[src/rtl/muldiv_unit.sv]
// Iterative RV32M multiply/divide unit: shift-add multiply and restoring divide,
// one bit per cycle on operand magnitudes, with sign fix-up on entry to DONE.
module muldiv_unit #(
  parameter int XLEN = 32
) (
  input  logic            clk,
  input  logic            rst_n,
  input  logic            start,
  input  logic [4:0]      alu_ctl,
  input  logic [XLEN-1:0] op_a,
  input  logic [XLEN-1:0] op_b,
  input  logic            flush,
  output logic            busy,
  output logic            done,
  output logic [XLEN-1:0] result
);

  localparam int CW = $clog2(XLEN);
  localparam logic [CW-1:0]   LAST    = CW'(XLEN - 1);
  localparam logic [XLEN-1:0] MIN_NEG = {1'b1, {(XLEN-1){1'b0}}};

  localparam logic [4:0] OP_MUL   = 5'b00010;
  localparam logic [4:0] OP_MULH  = 5'b00011;
  localparam logic [4:0] OP_MULSU = 5'b00100;
  localparam logic [4:0] OP_MULU  = 5'b00101;
  localparam logic [4:0] OP_DIV   = 5'b00110;
  localparam logic [4:0] OP_DIVU  = 5'b00111;
  localparam logic [4:0] OP_REM   = 5'b01000;
  localparam logic [4:0] OP_REMU  = 5'b01001;

  typedef enum logic [1:0] {IDLE, CALC, DONE} state_t;

  state_t          state, state_n;
  logic [4:0]      op_q;
  logic            sa_q, sb_q;
  logic [XLEN-1:0] opnd_q;       // multiplicand or divisor magnitude
  logic [XLEN-1:0] hi_q, lo_q;   // product hi/lo, or remainder/quotient
  logic [XLEN-1:0] result_q;
  logic [CW-1:0]   cnt_q;

  // Request decode: signedness, magnitudes and the no-iteration divide cases.
  logic            valid_op, is_div, signed_a, signed_b, sa_in, sb_in;
  logic            accept, special;
  logic [XLEN-1:0] mag_a, mag_b, special_res;

  always_comb begin
    valid_op = (alu_ctl >= OP_MUL) && (alu_ctl <= OP_REMU);
    is_div   = valid_op && (alu_ctl >= OP_DIV);
    signed_a = alu_ctl inside {OP_MUL, OP_MULH, OP_MULSU, OP_DIV, OP_REM};
    signed_b = alu_ctl inside {OP_MUL, OP_MULH, OP_DIV, OP_REM};
    sa_in    = signed_a && op_a[XLEN-1];
    sb_in    = signed_b && op_b[XLEN-1];
    mag_a    = sa_in ? -op_a : op_a;
    mag_b    = sb_in ? -op_b : op_b;
    accept   = (state == IDLE) && start && !flush && valid_op;
    // NOTE: every always_comb output gets a default first so no path infers a latch.
    special     = 1'b0;
    special_res = '0;
    if (is_div && (op_b == '0)) begin
      special     = 1'b1;
      special_res = (alu_ctl == OP_DIV || alu_ctl == OP_DIVU) ? '1 : op_a;
    end else if (is_div && signed_a && (op_a == MIN_NEG) && (op_b == '1)) begin
      special     = 1'b1;
      special_res = (alu_ctl == OP_DIV) ? op_a : '0;
    end
  end

  // One iteration step plus the signed fix-up of its outcome.
  logic [XLEN:0]     sum, shifted, diff;
  logic [XLEN-1:0]   hi_n, lo_n, quo, rem, fix_res;
  logic [2*XLEN-1:0] prod;

  always_comb begin
    sum     = {1'b0, hi_q} + (lo_q[0] ? {1'b0, opnd_q} : '0);
    shifted = {hi_q, lo_q[XLEN-1]};
    diff    = shifted - {1'b0, opnd_q};
    if (op_q >= OP_DIV) begin
      hi_n = diff[XLEN] ? shifted[XLEN-1:0] : diff[XLEN-1:0];
      lo_n = {lo_q[XLEN-2:0], ~diff[XLEN]};
    end else begin
      hi_n = sum[XLEN:1];
      lo_n = {sum[0], lo_q[XLEN-1:1]};
    end
    prod = {hi_n, lo_n};
    if (sa_q ^ sb_q) prod = -prod;
    quo = (sa_q ^ sb_q) ? -lo_n : lo_n;
    rem = sa_q ? -hi_n : hi_n;
    case (op_q)
      OP_MUL:           fix_res = prod[XLEN-1:0];
      OP_DIV, OP_DIVU:  fix_res = quo;
      OP_REM, OP_REMU:  fix_res = rem;
      default:          fix_res = prod[2*XLEN-1:XLEN];
    endcase
  end

  always_ff @(posedge clk or negedge rst_n) begin
    if (!rst_n) state <= IDLE;
    else        state <= state_n;
  end

  always_comb begin
    state_n = state;
    busy    = (state != IDLE);
    done    = (state == DONE) && !flush;
    case (state)
      IDLE: if (accept) state_n = special ? DONE : CALC;
      CALC: begin
        if (flush)               state_n = IDLE;
        else if (cnt_q == LAST)  state_n = DONE;
      end
      default: state_n = IDLE;
    endcase
  end

  // NOTE: sequential state uses non-blocking assignments so every register sees pre-edge values.
  always_ff @(posedge clk or negedge rst_n) begin
    if (!rst_n) begin
      op_q     <= '0;
      sa_q     <= 1'b0;
      sb_q     <= 1'b0;
      opnd_q   <= '0;
      hi_q     <= '0;
      lo_q     <= '0;
      cnt_q    <= '0;
      result_q <= '0;
    end else if (accept) begin
      op_q   <= alu_ctl;
      sa_q   <= sa_in;
      sb_q   <= sb_in;
      opnd_q <= is_div ? mag_b : mag_a;
      lo_q   <= is_div ? mag_a : mag_b;
      hi_q   <= '0;
      cnt_q  <= '0;
      if (special) result_q <= special_res;
    end else if (state == CALC && !flush) begin
      hi_q  <= hi_n;
      lo_q  <= lo_n;
      cnt_q <= cnt_q + CW'(1);
      if (cnt_q == LAST) result_q <= fix_res;
    end
  end

  assign result = result_q;

endmodule

[config.mk]
export PLATFORM = ihp-sg13g2
export DESIGN_NAME = muldiv_unit
export DESIGN_NICKNAME = d
export VERILOG_FILES = /design/src/rtl/muldiv_unit.sv
export SDC_FILE = /design/constraint.sdc
export NUM_CORES = 1
export LEC_CHECK = 0
export ABC_AREA = 0
export ABC_CLOCK_PERIOD_IN_PS = 7800
export BUFFER_PORTS_ARGS = -buffer_cell sg13g2_buf_2
export CORE_MARGIN = 17
export CORE_UTILIZATION = 65
export DETAILED_ROUTE_END_ITERATION = 7
export PLACE_DENSITY_LB_ADDON = 0.3
export SETUP_SLACK_MARGIN = 0.1
export SYNTH_ARGS = -nofsm -noshare
export SYNTH_HDL_FRONTEND = slang
export SYNTH_SLANG_ARGS = --single-unit
[constraint.sdc]
create_clock -name clk -period 7.8 [get_ports clk]
set_input_delay 1.17 -clock clk [delete_from_list [all_inputs] [get_ports clk]]
set_output_delay 1.17 -clock clk [all_outputs]
set_load 0.01 [all_outputs]
[Word level (Yosys, flattened, before mapping)]
Index checks and enable logic that the tools add are counted.
Storage, ports and cells
  register bits: 142
  input port bits: 73
  logic and storage cells: 101
Cells by class
  add/subtract/negate cells: 8
  $lt $le $gt $ge: 4
  equality and inequality tests: 19
  multiplexer cells: 33
  bitwise logic cells: 2
  reduce and logical (&&, ||, !) cells: 26
Operator list (count)
  32-bit two-way mux: 22
  32-bit negation: 4
  32-bit case mux with 3 select lines: 1
  32-bit equality test (second input constant): 2
  64-bit two-way mux: 1
  64-bit negation: 1
  32-bit by 32-bit adder with 33-bit output: 1
  33-bit by 32-bit subtractor with 33-bit output: 1
  32-bit zero test: 1
  5-bit by 3-bit equality test with 1-bit output (second input constant): 5
  5-bit by 2-bit equality test with 1-bit output (second input constant): 3
  5-bit by 4-bit equality test with 1-bit output (second input constant): 3
  1-bit logical AND: 13
  5-bit by 3-bit >= comparator with 1-bit output (second input constant): 2
  5-bit two-way mux: 2
  2-bit two-way mux: 4
  2-bit nonzero test: 3
  5-bit by 1-bit adder with 5-bit output (second input constant): 1
  5-bit equality test (second input constant): 1
  5-bit by 2-bit >= comparator with 1-bit output (second input constant): 1
  5-bit by 4-bit <= comparator with 1-bit output (second input constant): 1
  5-bit nonzero test: 1
  2-bit case mux with 2 select lines: 1
  4-bit nonzero test: 1
  other kinds (14): 16

[Depth between registers and ports, before layout]
Gate-level depths: netlist (run 1).
  depth after elaboration: 11
  depth in mapped cells: 28
  depth with buffers taken out: 18

[Worst setup path before layout (run 1)]
OpenSTA, ideal clock, no wires.
  kind: input port to flip-flop
  start point: input port op_b[1]
  end point: register result_q[29] (netlist: result[29])
  library setup time: 0.133 ns
  arrival: 3.811 ns
  data required time: 7.667 ns
  setup slack: 3.856 ns
  cell stages on the path: 25
  path buffers: 7
  path through: buf_2 or4_1 buf_2 nor4_2 nand3_1 or3_1 buf_1 nor4_2 nand2b_2 nor3_2 nor2b_2 nand3b_1 nor3_2 nand2b_2 or2_1 buf_1 or2_1 buf_2 or4_1 buf_4 and2_1 o21ai_1 buf_4 and3_1 a221oi_1
On the way
  word-level cells in the longest chain between the ends: 6
RTL lines
  from (decl): line 11  | input logic [XLEN-1:0] op_b,
  32-bit equality test: line 62  | end else if (is_div && signed_a && (op_a == MIN_NEG) && (op_b == '1)) begin
  1-bit logical AND: line 62
  1-bit two-way mux or 32-bit two-way mux (tied branches): line 62
  1-bit two-way mux or 32-bit two-way mux (tied branches): line 59  | if (is_div && (op_b == '0)) begin
  2-bit by 1-bit inequality test with 1-bit output (no source line) or 32-bit two-way mux (tied branches)
  3-bit AND reduction (no source line) or 32-bit two-way mux (tied branches)
  to (signal assigned): line 134  | if (special) result_q <= special_res;
  to (signal assigned): line 139  | if (cnt_q == LAST) result_q <= fix_res;
  to (decl): line 38  | logic [XLEN-1:0] result_q;
Parallel ways exist; a longest one is shown, timed or not. The select of a mux whose other input is x is not followed.
A chain may end at the register's enable or synchronous reset.

[Worst setup path after layout (run 1)]
  start point: register opnd_q[8]
  end point: register result_q[30] (netlist: result[30])
On the way
  word-level cells in the longest chain between the ends: 9
RTL lines
  from (decl): line 36  | logic [XLEN-1:0] opnd_q;
  from (signal assigned): line 130  | opnd_q <= is_div ? mag_b : mag_a;
  33-bit by 32-bit subtractor with 33-bit output or 32-bit two-way mux (tied branches): line 76, 74
  32-bit two-way mux, or another cell as far along: line 78  | hi_n = diff[XLEN] ? shifted[XLEN-1:0] : diff[XLEN-1:0];
  32-bit two-way mux: line 77  | if (op_q >= OP_DIV) begin
  64-bit negation, or another cell as far along: line 85  | if (sa_q ^ sb_q) prod = -prod;
  64-bit two-way mux, or another cell as far along: line 85
  32-bit case mux with 3 select lines (*): line 88  | case (op_q)
  32-bit two-way mux (*): line 139
  32-bit two-way mux (*): line 135  | end else if (state == CALC && !flush) begin
  32-bit two-way mux (*): line 126  | end else if (accept) begin
Mark *: on every way between the ends. The rest lies on a longest branch, timed or not. The select of a mux whose other input is x is not followed.

==> flow_summary.rst, run 1 <==
.. list-table::
   :header-rows: 1

   * - Metric
     - Value
   * - Library cell used as clock root buffer
     - sg13g2_buf_8
   * - Pins over their fanout limit
     - 1
   * - Non-Filler Instances
     - about 2900
   * - Static Leakage
     - 1190 nW
   * - Commonest cells in the netlist
     - sg13g2_nand2_1, sg13g2_o21ai_1, sg13g2_buf_1
   * - Layout Area Growth over Synthesis
     - 2.10%
   * - Post-Synthesis Cells
     - 2829
   * - Number of nets in the layout
     - 2914
   * - Sequential share of the synthesized area
     - 0.209
   * - Number of warnings reported in the yosys synthesis log
     - 1
   * - Tot Pwr
     - 5.64 mW
   * - Violations in the final reports
     - fanout limit
   * - N_taps
     - 0
   * - CTS tree
     - done
   * - Synthesized net count
     - 2902
   * - Cell accounting for the most synthesized area
     - sg13g2_dfrbpq_1
   * - Pin count of the biggest net entering global routing
     - 17
   * - Die Ht
     - roughly 260 um
   * - Tcrit/Tclk final
     - 0.581
   * - Fraction of final layout cells with drive strength greater than 1
     - 0.0698
   * - DRC violations left
     - 0
   * - CTS Hold Buffers Added
     - 0
   * - Max FO, Critical Path
     - 8
   * - Dominant cell by count in the synthesized netlist
     - sg13g2_nand2_1
   * - Total clock sinks
     - 142
   * - Critical Path End
     - result[30]$_DFFE_PN0P_
   * - Standard-cell row count
     - between 50 and 60
   * - Dominant cells by area after synthesis
     - sg13g2_dfrbpq_1, sg13g2_o21ai_1, sg13g2_nand2_1
   * - Class of the tightest hold or removal check
     - flop to flop
   * - Final setup violation count
     - 0
   * - Placement-stage worst setup slack
     - between 3000 and 4000 ps
   * - PwrDens
     - approximately 170 nW/um^2
   * - Area enclosed by the die boundary
     - 67700 um^2
   * - Max_slew headroom
     - 0.678
   * - Chip width
     - 260 um
   * - Setup Skew
     - 14.9 ps
   * - Netlist cell types
     - just over 40
   * - Clock period minus worst slack
     - 4530 ps
   * - Worst stage delay on the critical path
     - approximately 450 ps
   * - Worst-path cell chain
     - buf_1 > nor2b_2 > nor3_1 > nor4_1 > a21oi_2 > o21ai_1 > a21oi_2 > o21ai_1 > buf_1 > buf_1 > buf_1 > a221oi_1 > o21ai_1 > nand4_1 > nor4_2 > nand4_1 > nor2_2 > or3_1 > nand4_1 > a21oi_2 > o21ai_1
   * - Depth of the worst register-to-register path
     - 21
   * - Number of vias in the routed layout
     - 21390
   * - Crit Path Category
     - flop to flop
   * - Via density per instance
     - around 7.5
   * - Result of the run
     - finished with violations
   * - Number of global-route vias before repair
     - 19354
   * - Number of antenna violations at the first check in global routing
     - 0
   * - Average size of a mapped cell
     - 11.8 um^2
   * - Setup crit start kind
     - flop
   * - Final-layout setup total negative slack
     - 0 ps
   * - Setup slack on the worst flop-to-flop path
     - 3270 ps
   * - Skew-Pair Late Insertion Delay
     - 380 ps
   * - Cell count after placement
     - 2790
   * - CTS buffer count
     - between 40 and 50
   * - CP top delay family
     - simple AND/OR/NAND/NOR gates
   * - Detailed-route wire length
     - 92.4 mm
   * - Launch point of the critical path
     - opnd_q[8]$_DFFE_PN0P_
   * - Top Ports
     - 107
   * - Final core utilization
     - 0.675
   * - Count of port buffers added during placement
     - 106
   * - Critical Path RT
     - approximately 8000 ps
   * - Starting density of the core
     - 0.661
   * - Number of max-slew violations in the final report
     - 0
   * - Core area
     - 50300 um^2
   * - Number of hold violations in the final report
     - 0
   * - Prevailing post-synth register cell
     - sg13g2_dfrbpq_1
   * - Filler cells
     - 2627
   * - Global-route wire length before repair
     - 138 mm
   * - Register bit count reported by yosys
     - between 100 and 150
   * - Maximum ir drop on the vdd rail
     - 0.00426 V
   * - Post-cts gate resize count
     - 0
   * - Overflow after GRT
     - 0
   * - Post-CTS Setup Bufs
     - 0
   * - Routability-driven placement congestion ratio
     - around 0.64
   * - Area occupied by multi-input gates
     - 22100 um^2
   * - Clock-pin slew reported for the worst setup and hold paths after clock tree synthesis
     - 30 ps
   * - Initial DRC count
     - between 2000 and 3000
   * - Worst Min Path Start
     - result[17]$_DFFE_PN0P_
   * - Number of gates on the worst path with buffers counted
     - 21
   * - Count of buffer and inverter cells on the critical path
     - 4
   * - Slowest cell on crit path
     - sg13g2_nand4_1
   * - Number of buffers between clock root and the deepest sink
     - 3
   * - Post-synth top area share
     - 0.209
   * - H-tree depth
     - 5
   * - Register Area
     - 6960 um^2
   * - Routed len/inst
     - 32.4 um
   * - Count of nets left with antenna violations after detail routing
     - 0
   * - Sum of net half-perimeters after detailed placement
     - 76.2 mm
   * - Fmax achieved
     - 0.221 GHz
   * - Slew @ Worst Pin
     - 808 ps
   * - Detailed Routing Iterations Pass 1
     - 5
   * - Arrival time worst endpoint
     - roughly 4800 ps
   * - Setup repair after global routing missed its margin
     - no
   * - Post-synth design cell area
     - 33300 um^2
   * - Endpoint class of the critical path
     - flop
   * - R2R Path Start
     - opnd_q[8]$_DFFE_PN0P_
   * - Worst r2r dst
     - result[30]$_DFFE_PN0P_
   * - Antenna Cells
     - 0
   * - Max-cap violation count
     - 0
   * - Final worst-path setup slack
     - about 3300 ps
   * - Total global-route track usage
     - 0.174
-- sequential cells by signal, indices dropped and copies added (netlist names) --
| signal | count |
|---|---|
| op_q | 5 |
| hi_q | 32 |
| result | 32 |
| cnt_q | 5 |
| opnd_q | 32 |
| state | 2 |
| sb_q | 1 |
| sa_q | 1 |
| lo_q | 32 |
-- worst register-to-register path, stage by stage (launching register included) --
cell,delay [ps]
sg13g2_dfrbpq_1,220
sg13g2_buf_1,190
sg13g2_nor2b_2,220
sg13g2_nor3_1,100
sg13g2_nor4_1,200
sg13g2_a21oi_2,130
sg13g2_o21ai_1,300
sg13g2_a21oi_2,150
sg13g2_o21ai_1,290
sg13g2_buf_1,190
sg13g2_buf_1,180
sg13g2_buf_1,200
sg13g2_a221oi_1,120
sg13g2_o21ai_1,340
sg13g2_nand4_1,450
sg13g2_nor4_2,260
sg13g2_nand4_1,240
sg13g2_nor2_2,170
sg13g2_or3_1,140
sg13g2_nand4_1,150
sg13g2_a21oi_2,100
sg13g2_o21ai_1,70
-- cell families after synthesis --
kind of cell,Yosys count,synth area share
compound gates,721,0.220
buf+inv,500,0.128
xor+xnor,230,0.100
simple gates,1175,0.309
flops,142,0.209
mux,61,0.0339
-- worst min-delay path by stage --
stage | endpoint | slack, ps | depth (start not counted)
global placement | result[1]$_DFFE_PN0P_ | 270 | 2
finish | result[17]$_DFFE_PN0P_ | 290 | 2
CTS | result[17]$_DFFE_PN0P_ | 290 | 2
floorplan | op_q[0]$_DFFE_PN0P_ | 260 | 2
global route | result[6]$_DFFE_PN0P_ | 300 | 2
detailed placement | result[6]$_DFFE_PN0P_ | 280 | 2
-- placed cells by master (no fill, tap or decap), types with 6 or more instances in the layout --
| cell type | instances |
|---|---|
| sg13g2_a21o_1 | 41 |
| sg13g2_a21oi_1 | 204 |
| sg13g2_a21oi_2 | 11 |
| sg13g2_a221oi_1 | 84 |
| sg13g2_a22oi_1 | 62 |
| sg13g2_and2_1 | 60 |
| sg13g2_and3_1 | 22 |
| sg13g2_and4_1 | 12 |
| sg13g2_buf_1 | 253 |
| sg13g2_buf_16 | 16 |
| sg13g2_buf_2 | 106 |
| sg13g2_buf_8 | 33 |
| sg13g2_dfrbpq_1 | 142 |
| sg13g2_inv_1 | 113 |
| sg13g2_mux2_1 | 59 |
| sg13g2_nand2_1 | 347 |
| sg13g2_nand2b_1 | 69 |
| sg13g2_nand2b_2 | 6 |
| sg13g2_nand3_1 | 142 |
| sg13g2_nand3b_1 | 8 |
| sg13g2_nand4_1 | 54 |
| sg13g2_nor2_1 | 234 |
| sg13g2_nor2b_1 | 33 |
| sg13g2_nor3_1 | 73 |
| sg13g2_nor4_1 | 23 |
| sg13g2_nor4_2 | 9 |
| sg13g2_o21ai_1 | 318 |
| sg13g2_or2_1 | 39 |
| sg13g2_or3_1 | 15 |
| sg13g2_or4_1 | 16 |
| sg13g2_xnor2_1 | 163 |
| sg13g2_xor2_1 | 67 |
-- cell type report --
class	instances	area share
Multi-Input combinational cell	2187	0.650
Sequential cell	142	0.205
Timing Repair Buffer	359	0.0824
Clock buffer	49	0.0443
Inverter	102	0.0165
Clock inverter	14	0.00224
-- routing by layer --
layer,wire (um),part of all wire,global-route usage
Metal2,38200,0.41,0.414
Metal3,39200,0.42,0.259
Metal4,14500,0.16,0.0443
Metal5,566,0.0061,0.000907
-- per-stage QoR --
step	hold WS, ps	instance area (um^2)
6_report	288	34000
5_1_grt	303	34000
3_5_place_dp	278	32400
2_1_floorplan	263	33300
3_3_place_gp	274	32400
4_1_cts	290	34000
-- where the power goes --
part	total, mW	switching, mW	internal, mW
sequential	1.43	0.179	1.25
clock	0.908	0.293	0.614
combinational	3.30	2.15	1.16
total	5.64	2.62	3.02
(Power assumes the default switching activity.)
==> run 2: changes to the inputs <==
--- a/config.mk
+++ b/config.mk
@@ -5,11 +5,11 @@
 export SDC_FILE = /design/constraint.sdc
 export NUM_CORES = 1
 export LEC_CHECK = 0
-export ABC_AREA = 0
-export ABC_CLOCK_PERIOD_IN_PS = 7800
+export ABC_AREA = 1
+export ABC_CLOCK_PERIOD_IN_PS = 4410
 export BUFFER_PORTS_ARGS = -buffer_cell sg13g2_buf_2
 export CORE_MARGIN = 17
-export CORE_UTILIZATION = 65
+export CORE_UTILIZATION = 64
 export DETAILED_ROUTE_END_ITERATION = 7
 export PLACE_DENSITY_LB_ADDON = 0.3
 export SETUP_SLACK_MARGIN = 0.1
==> constraint.sdc (replaced) <==
create_clock -name clk -period 4.41 [get_ports clk]
set_input_delay 0.6615 -clock clk [delete_from_list [all_inputs] [get_ports clk]]
set_output_delay 0.6615 -clock clk [all_outputs]
set_load 0.01 [all_outputs]
==> run 2 against run 1 <==
  * Total power is 73% higher
  * Via count is 11% lower
  * Sequential cell count stayed put
  * Largest cell class unchanged
  * Sequential share of layout area is 1.2 points higher
  * Combinational power is 68% higher
  * Utilization is 5.4 points higher
  * Synthesized cell count is 8.6% lower
  * Die area is 10% lower
  * Highest routed layer unchanged
  * Hold slack better by 14 ps
  * Clock skew is 1.5 ps higher
  * Largest power group unchanged
  * The flow still finishes with violations (fanout limit)
  * Sequential power is 85% higher
==> flow_summary.rst, run 2 <==
.. list-table::
   :header-rows: 1

   * - Metric
     - Value
   * - Average size of a mapped cell
     - 11.2 um^2
   * - Violations in the final reports
     - fanout limit
   * - Dominant cell by count in the synthesized netlist
     - sg13g2_nand2_1
   * - Fmax achieved
     - 0.240 GHz
   * - Detailed Routing Iterations Pass 1
     - 7
   * - Routed length on Metal4
     - 7.28 mm
   * - DRC violations left
     - 0
   * - Commonest cells in the netlist
     - sg13g2_nand2_1, sg13g2_nor2_1, sg13g2_a21oi_1
   * - Depth of the worst register-to-register path
     - 52
   * - Netlist cell types
     - 39
   * - Core area
     - 44100 um^2
   * - Number of vias in the routed layout
     - roughly 19000
   * - Detailed-route wire length
     - ~75 mm
   * - PwrDens
     - 304 nW/um^2
   * - Prevailing post-synth register cell
     - sg13g2_dfrbpq_1
   * - Static Leakage
     - 939 nW
   * - Count of nets left with antenna violations after detail routing
     - 0
   * - Total clock sinks
     - 142
   * - Starting density of the core
     - 0.657
   * - R2R Path Start
     - hi_q[0]$_DFFE_PN0P_
   * - Register bit count reported by yosys
     - 142
   * - Max-cap violation count
     - 0
   * - Pin count of the biggest net entering global routing
     - 17
   * - Most common cell after layout, fill and taps aside
     - sg13g2_nand2_1
   * - Tcrit/Tclk final
     - 0.947
   * - CTS tree
     - done
   * - Max_slew headroom
     - 0.719
   * - Number of buffers between clock root and the deepest sink
     - 3
   * - Clock-pin slew reported for the worst setup and hold paths after clock tree synthesis
     - 30 ps
   * - Number of antenna violations at the first check in global routing
     - 0
   * - Sum of net half-perimeters after detailed placement
     - 58.9 mm
   * - Number of nets in the layout
     - 3029
   * - Sequential share of the synthesized area
     - 0.240
   * - Fraction of final layout cells with drive strength greater than 1
     - 0.142
   * - Top cell by count, worst path
     - sg13g2_buf_1
   * - Via density per instance
     - about 6.4
   * - Pins over their fanout limit
     - 1
   * - Critical Path End
     - result[23]$_DFFE_PN0P_
   * - Non-Filler Instances
     - approximately 3000
   * - Max FO, Critical Path
     - 4
   * - Dominant cells by area after synthesis
     - sg13g2_dfrbpq_1, sg13g2_nand2_1, sg13g2_a21oi_1
   * - Global-route wire length before repair
     - around 110 mm
   * - Initial DRC count
     - about 1700
   * - Worst r2r dst
     - result[23]$_DFFE_PN0P_
   * - Launch point of the critical path
     - hi_q[0]$_DFFE_PN0P_
   * - Endpoint class of the critical path
     - flop
   * - Layout Area Growth over Synthesis
     - 11.0%
   * - Setup crit start kind
     - flop
   * - Combinational share of power
     - 0.568
   * - Synthesized net count
     - around 2700
   * - Clk network pwr share
     - 0.162
   * - Setup slack on the worst flop-to-flop path
     - 240 ps
   * - Library cell used as clock root buffer
     - sg13g2_buf_8
   * - Number of warnings reported in the yosys synthesis log
     - 1
   * - Metal2 routed wirelength after detailed routing
     - 33.7 mm
   * - Worst stage delay on the critical path
     - 250 ps
   * - Standard-cell row count
     - 55
   * - Slew @ Worst Pin
     - 704 ps
   * - Register share of total power
     - 0.271
   * - Post-synth design cell area
     - 29000 um^2
   * - Highest-count cells in the layout ignoring fill and taps
     - sg13g2_nand2_1, sg13g2_buf_1, sg13g2_a21oi_1, sg13g2_inv_1, sg13g2_nor2_1
   * - Count of port buffers added during placement
     - 106
   * - CTS Hold Buffers Added
     - 0
   * - Top Ports
     - between 100 and 150
   * - Area enclosed by the die boundary
     - 60900 um^2
   * - Setup Skew
     - 16.5 ps
   * - Final Hold Slack
     - 303 ps
   * - Arrival time worst endpoint
     - around 4400 ps
   * - Die Ht
     - 247 um
   * - Final setup violation count
     - 0
   * - Number of global-route vias before repair
     - between 15000 and 20000
   * - Maximum ir drop on the vdd rail
     - roughly 0.0092 V
   * - Result of the run
     - finished with violations
   * - H-tree depth
     - 5
   * - Cell count after placement
     - around 2800
   * - CTS buffer count
     - 49
   * - Routed len/inst
     - 25.2 um
   * - Placement-stage worst setup slack
     - -234 ps
   * - N_taps
     - 0
   * - Share of total power consumed by net switching
     - 0.438
   * - Crit Path Category
     - flop to flop
   * - Number of max-slew violations in the final report
     - 0
   * - Metal3 wire len
     - around 33 mm
   * - Class of the tightest hold or removal check
     - flop to flop
   * - Number of hold violations in the final report
     - 0
   * - Post-Synthesis Cells
     - approximately 2600
   * - Setup repair after global routing missed its margin
     - yes
   * - Routability-driven placement congestion ratio
     - between 0.5 and 0.6
   * - Internal power consumption
     - 5.48 mW
   * - Clock period minus worst slack
     - about 4200 ps
   * - P_sw
     - 4.28 mW
   * - Chip width
     - about 250 um
   * - Skew-Pair Late Insertion Delay
     - 380 ps
   * - Final-layout setup total negative slack
     - 0 ps
   * - Critical Path RT
     - 4670 ps
   * - Antenna Cells
     - 0
   * - Slowest cell on crit path
     - sg13g2_dfrbpq_2
   * - Final worst-path setup slack
     - around 240 ps
   * - Total global-route track usage
     - 0.151
   * - Overflow after GRT
     - 0
   * - Post-synth top area share
     - 0.240
   * - Cell accounting for the most synthesized area
     - sg13g2_dfrbpq_1
   * - Filler cells
     - 2172
-- run 2: changes by cell type after synthesis, sizes merged, moves of 40 or more --
cell / delta
a21oi: +48
a221oi: -82
and2: -57
buf: -218
inv: +186
mux2: -60
nand2: +239
nand3: +43
nand4: -44
nor2: +56
nor2b: +40
o21ai: -103
xnor2: -79
xor2: -52
-- run 2: per-stage QoR --
step           total power, mW  cell area [um^2]  utilization
2_1_floorplan             6.60             29000            -
3_3_place_gp              7.38             29200        0.663
3_5_place_dp              7.55             29200        0.663
4_1_cts                   9.16             30800        0.699
5_1_grt                   10.3             32200        0.729
6_report                  9.76             32200        0.729
-- run 2: how the worst min path moves through the flow --
stage | start | end | slack (ps) | cells past startpoint
after global placement | result[26]$_DFFE_PN0P_ | result[26]$_DFFE_PN0P_ | 290 | 2
final | result[28]$_DFFE_PN0P_ | result[28]$_DFFE_PN0P_ | 300 | 2
after detailed placement | result[26]$_DFFE_PN0P_ | result[26]$_DFFE_PN0P_ | 290 | 2
after floorplan | hi_q[16]$_DFFE_PN0P_ | hi_q[16]$_DFFE_PN0P_ | 280 | 2
after global routing | result[6]$_DFFE_PN0P_ | result[6]$_DFFE_PN0P_ | 320 | 2
after CTS | result[26]$_DFFE_PN0P_ | result[26]$_DFFE_PN0P_ | 300 | 2
-- run 2: repair_timing --
| item | 4_1_cts | 5_1_grt |
|---|---|---|
| hold endpoints to repair | 0 | 0 |
| setup buffers | 0 | 142 |
| setup endpoints to repair | 0 | 34 |
| resized for setup | 0 | 74 |
-- run 2: layout make-up --
type / instances / area [um^2] / area share
clock buffer: 49 / 1500 / 0.0468
clock inverter: 14 / 76.2 / 0.00237
inverter: 288 / 1680 / 0.0524
multi-input combinational: 1975 / 17900 / 0.557
sequential: 142 / 6970 / 0.217
timing repair buffer: 500 / 4020 / 0.125
-- run 2: worst max-delay path, delay by kind of cell, from the launching register on --
family	cells	cell delay [ps]
compound gates	2	110
simple gates	17	1450
flops	1	250
buf+inv	33	2220
-- run 2: cells by family after synthesis --
kind of cell | count (synthesis) | share of synthesized area
simple gates | 1321 | 0.382
xor+xnor | 99 | 0.0496
buf+inv | 469 | 0.148
compound gates | 555 | 0.180
flops | 142 | 0.240
-- run 2: power by group through the flow --
stage / Combinational, mW / Clock, mW / Sequential [mW]
after floorplan: 4.05 / 0 / 2.55
after global placement: 4.76 / 0 / 2.62
after detailed placement: 4.92 / 0 / 2.63
after CTS: 4.97 / 1.57 / 2.62
after global routing: 6.03 / 1.64 / 2.67
final: 5.54 / 1.58 / 2.64
-- run 2: layer usage --
metal	track usage	vias up	share of wire
Metal1	-	9198	-
Metal5	0	-	0.0033
Metal3	0.246	1260	0.45
Metal4	0.00870	35	0.097
Metal2	0.360	8534	0.45
==> run 3: changes to the inputs <==
--- a/config.mk
+++ b/config.mk
@@ -8,8 +8,10 @@
 export ABC_AREA = 1
 export ABC_CLOCK_PERIOD_IN_PS = 4410
 export BUFFER_PORTS_ARGS = -buffer_cell sg13g2_buf_2
+export CELL_PAD_IN_SITES_DETAIL_PLACEMENT = 1
+export CELL_PAD_IN_SITES_GLOBAL_PLACEMENT = 1
 export CORE_MARGIN = 17
-export CORE_UTILIZATION = 64
+export CORE_UTILIZATION = 48
 export DETAILED_ROUTE_END_ITERATION = 7
 export PLACE_DENSITY_LB_ADDON = 0.3
 export SETUP_SLACK_MARGIN = 0.1
==> run 3 against run 2 <==
  * Critical path depth stayed put
  * Utilization is 17 points lower
  * The flow finishes with violations (fanout limit, setup timing)
  * Sequential cell count stayed put
  * Via count is 2.9% higher
  * Die area is 28% higher
  * Design area is 3.2% higher
  * Non-clock buffer count is 50 higher
  * Largest cell class unchanged
  * Largest power group unchanged
  * Hold slack better by 5.0 ps
  * Sequential power hardly changed
  * Highest routed layer unchanged
  * Critical endpoint is now result[10]$_DFFE_PN0P_
  * First-iteration DRC count is 0.98% lower
  * Clock power hardly changed
  * Global-route usage is 1.5 points lower
==> flow_summary.rst, run 3 (synthesis gave the netlist of run 2 again) <==
.. list-table::
   :header-rows: 1

   * - Metric
     - Value
   * - Result of the run
     - finished with violations
   * - Violations in the final reports
     - fanout limit, setup timing
   * - Sum of net half-perimeters after detailed placement
     - 68.0 mm
   * - Skew-Pair Late Insertion Delay
     - approximately 380 ps
   * - Total global-route track usage
     - 0.136
   * - Number of antenna violations at the first check in global routing
     - 0
   * - Routability-driven placement congestion ratio
     - 0.551
   * - Starting density of the core
     - 0.488
   * - Fmax achieved
     - 0.222 GHz
   * - Arrival time worst endpoint
     - approximately 4700 ps
   * - Placement-stage worst setup slack
     - -175 ps
   * - Static Leakage
     - 1430 nW
   * - Non-Filler Instances
     - 3018
   * - Number of vias in the routed layout
     - 19587
   * - Overflow after GRT
     - 0
   * - Most common cell after layout, fill and taps aside
     - sg13g2_nand2_1
   * - Max_slew headroom
     - 0.627
   * - Total clock sinks
     - 142
   * - Pin count of the biggest net entering global routing
     - 17
   * - Critical Path RT
     - between 4000 and 5000 ps
   * - Initial DRC count
     - ~1700
   * - Highest-count cells in the layout ignoring fill and taps
     - sg13g2_nand2_1, sg13g2_buf_1, sg13g2_inv_1, sg13g2_nor2_1, sg13g2_a21oi_1
   * - Number of hold violations in the final report
     - 0
   * - Final worst-path setup slack
     - -97.8 ps
   * - Number of buffers between clock root and the deepest sink
     - 3
   * - Setup slack on the worst flop-to-flop path
     - -100 ps
   * - Slowest cell on crit path
     - sg13g2_dfrbpq_1
   * - Cell count after placement
     - 2772
   * - Metal3 wire len
     - 40.4 mm
   * - Slew @ Worst Pin
     - roughly 940 ps
   * - Class of the tightest hold or removal check
     - flop to flop
   * - Setup Skew
     - 10.2 ps
   * - Top cell by count, worst path
     - sg13g2_buf_1
   * - Routed length on Metal4
     - 7.73 mm
   * - Tcrit/Tclk final
     - 1.02
   * - Area enclosed by the die boundary
     - 78200 um^2
   * - Chip width
     - 280 um
   * - Layout Area Growth over Synthesis
     - 14.6%
   * - Endpoint class of the critical path
     - flop
   * - Count of port buffers added during placement
     - 106
   * - Filler cells
     - 4724
   * - Detailed Routing Iterations Pass 1
     - 5
   * - Metal2 routed wirelength after detailed routing
     - 43.6 mm
   * - Clock-pin slew reported for the worst setup and hold paths after clock tree synthesis
     - about 30 ps
   * - Tot Pwr
     - ~11 mW
   * - Count of nets left with antenna violations after detail routing
     - 0
   * - Maximum ir drop on the vdd rail
     - about 0.0085 V
   * - Number of global-route vias before repair
     - 18377
   * - Core area
     - 59300 um^2
   * - CTS buffer count
     - 49
   * - Routed len/inst
     - 30.5 um
   * - N_taps
     - 0
   * - Crit Path Category
     - flop to flop
   * - Area occupied by multi-input gates
     - 18400 um^2
   * - Setup repair after global routing missed its margin
     - yes
   * - Register Area
     - 6960 um^2
   * - H-tree depth
     - 5
   * - Standard-cell row count
     - 64
   * - CTS tree
     - done
   * - Fraction of final layout cells with drive strength greater than 1
     - 0.185
   * - Antenna Cells
     - 0
   * - Library cell used as clock root buffer
     - sg13g2_buf_8
   * - Pins over their fanout limit
     - 1
   * - Uppermost layer routed
     - Metal5
   * - Final core utilization
     - 0.560
   * - DRC violations left
     - 0
   * - Top Ports
     - 107
   * - Worst stage delay on the critical path
     - 260 ps
   * - Clock period minus worst slack
     - 4510 ps
   * - Via density per instance
     - 6.49
   * - CTS Hold Buffers Added
     - 0
   * - Detailed-route wire length
     - 91.9 mm
   * - Max-cap violation count
     - 0
   * - Final-layout setup total negative slack
     - -367 ps
   * - Die Ht
     - around 280 um
   * - Final setup violation count
     - 11
   * - Max FO, Critical Path
     - 5
   * - Number of max-slew violations in the final report
     - 0
   * - Number of nets in the layout
     - 3079
   * - Global-route wire length before repair
     - 125 mm
   * - Setup crit start kind
     - flop
   * - PwrDens
     - around 320 nW/um^2
[run 3: final timing paths]
kind / depth (start not counted) / to / from
setup / recovery: 52 / result[10]$_DFFE_PN0P_ / hi_q[1]$_DFFE_PN0P_
hold / removal: 2 / op_q[0]$_DFFE_PN0P_ / op_q[0]$_DFFE_PN0P_
setup reg to reg: 52 / result[10]$_DFFE_PN0P_ / hi_q[1]$_DFFE_PN0P_
hold reg to reg: 2 / op_q[0]$_DFFE_PN0P_ / op_q[0]$_DFFE_PN0P_
max in group asynchronous: 5 / hi_q[4]$_DFFE_PN0P_ / rst_n
min in group asynchronous: 1 / lo_q[28]$_DFFE_PN0P_ / rst_n
[run 3: timing repair]
action | 4_1_cts | 5_1_grt
endpoints found under the setup margin | 12 | 34
gates resized for setup | 6 | 206
setup buffers | 10 | 173
pin swaps | 8 | 91
[run 3: power breakdown]
| part | total, mW | internal [mW] | switching (mW) |
|---|---|---|---|
| registers | 2.65 | 2.37 | 0.275 |
| logic | 6.33 | 2.28 | 4.05 |
| clock network | 1.61 | 1.09 | 0.526 |
[run 3: final cells by class]
class / count / share of cell area
multi-input cells: 1975 / 0.553
clock inverters: 14 / 0.00230
repair buffers: 550 / 0.139
inverters: 288 / 0.0509
flip-flops and latches: 142 / 0.210
clock buffers: 49 / 0.0453
[run 3: per-stage QoR]
stage | cell area (um^2) | hold WS (ps)
after floorplan | 29000 | 278
after global placement | 29400 | 294
after detailed placement | 29400 | 297
after CTS | 31000 | 309
after global routing | 33200 | 321
final | 33200 | 308
[run 3: metal layers]
| layer | GRT usage | up-vias |
|---|---|---|
| Metal2 | 0.322 | 9233 |
| Metal4 | 0.00648 | 22 |
| Metal1 | - | 9301 |
| Metal3 | 0.226 | 1031 |
| Metal5 | 0 | - |
[run 3: worst max-delay path: cells and delay by family, from the launching register on]
kind	cells	cell delay [ps]
buffers and inverters	36	2610
AND/OR/NAND/NOR	14	1240
flip-flops	1	260
AO/OA/AOI/OAI	2	220
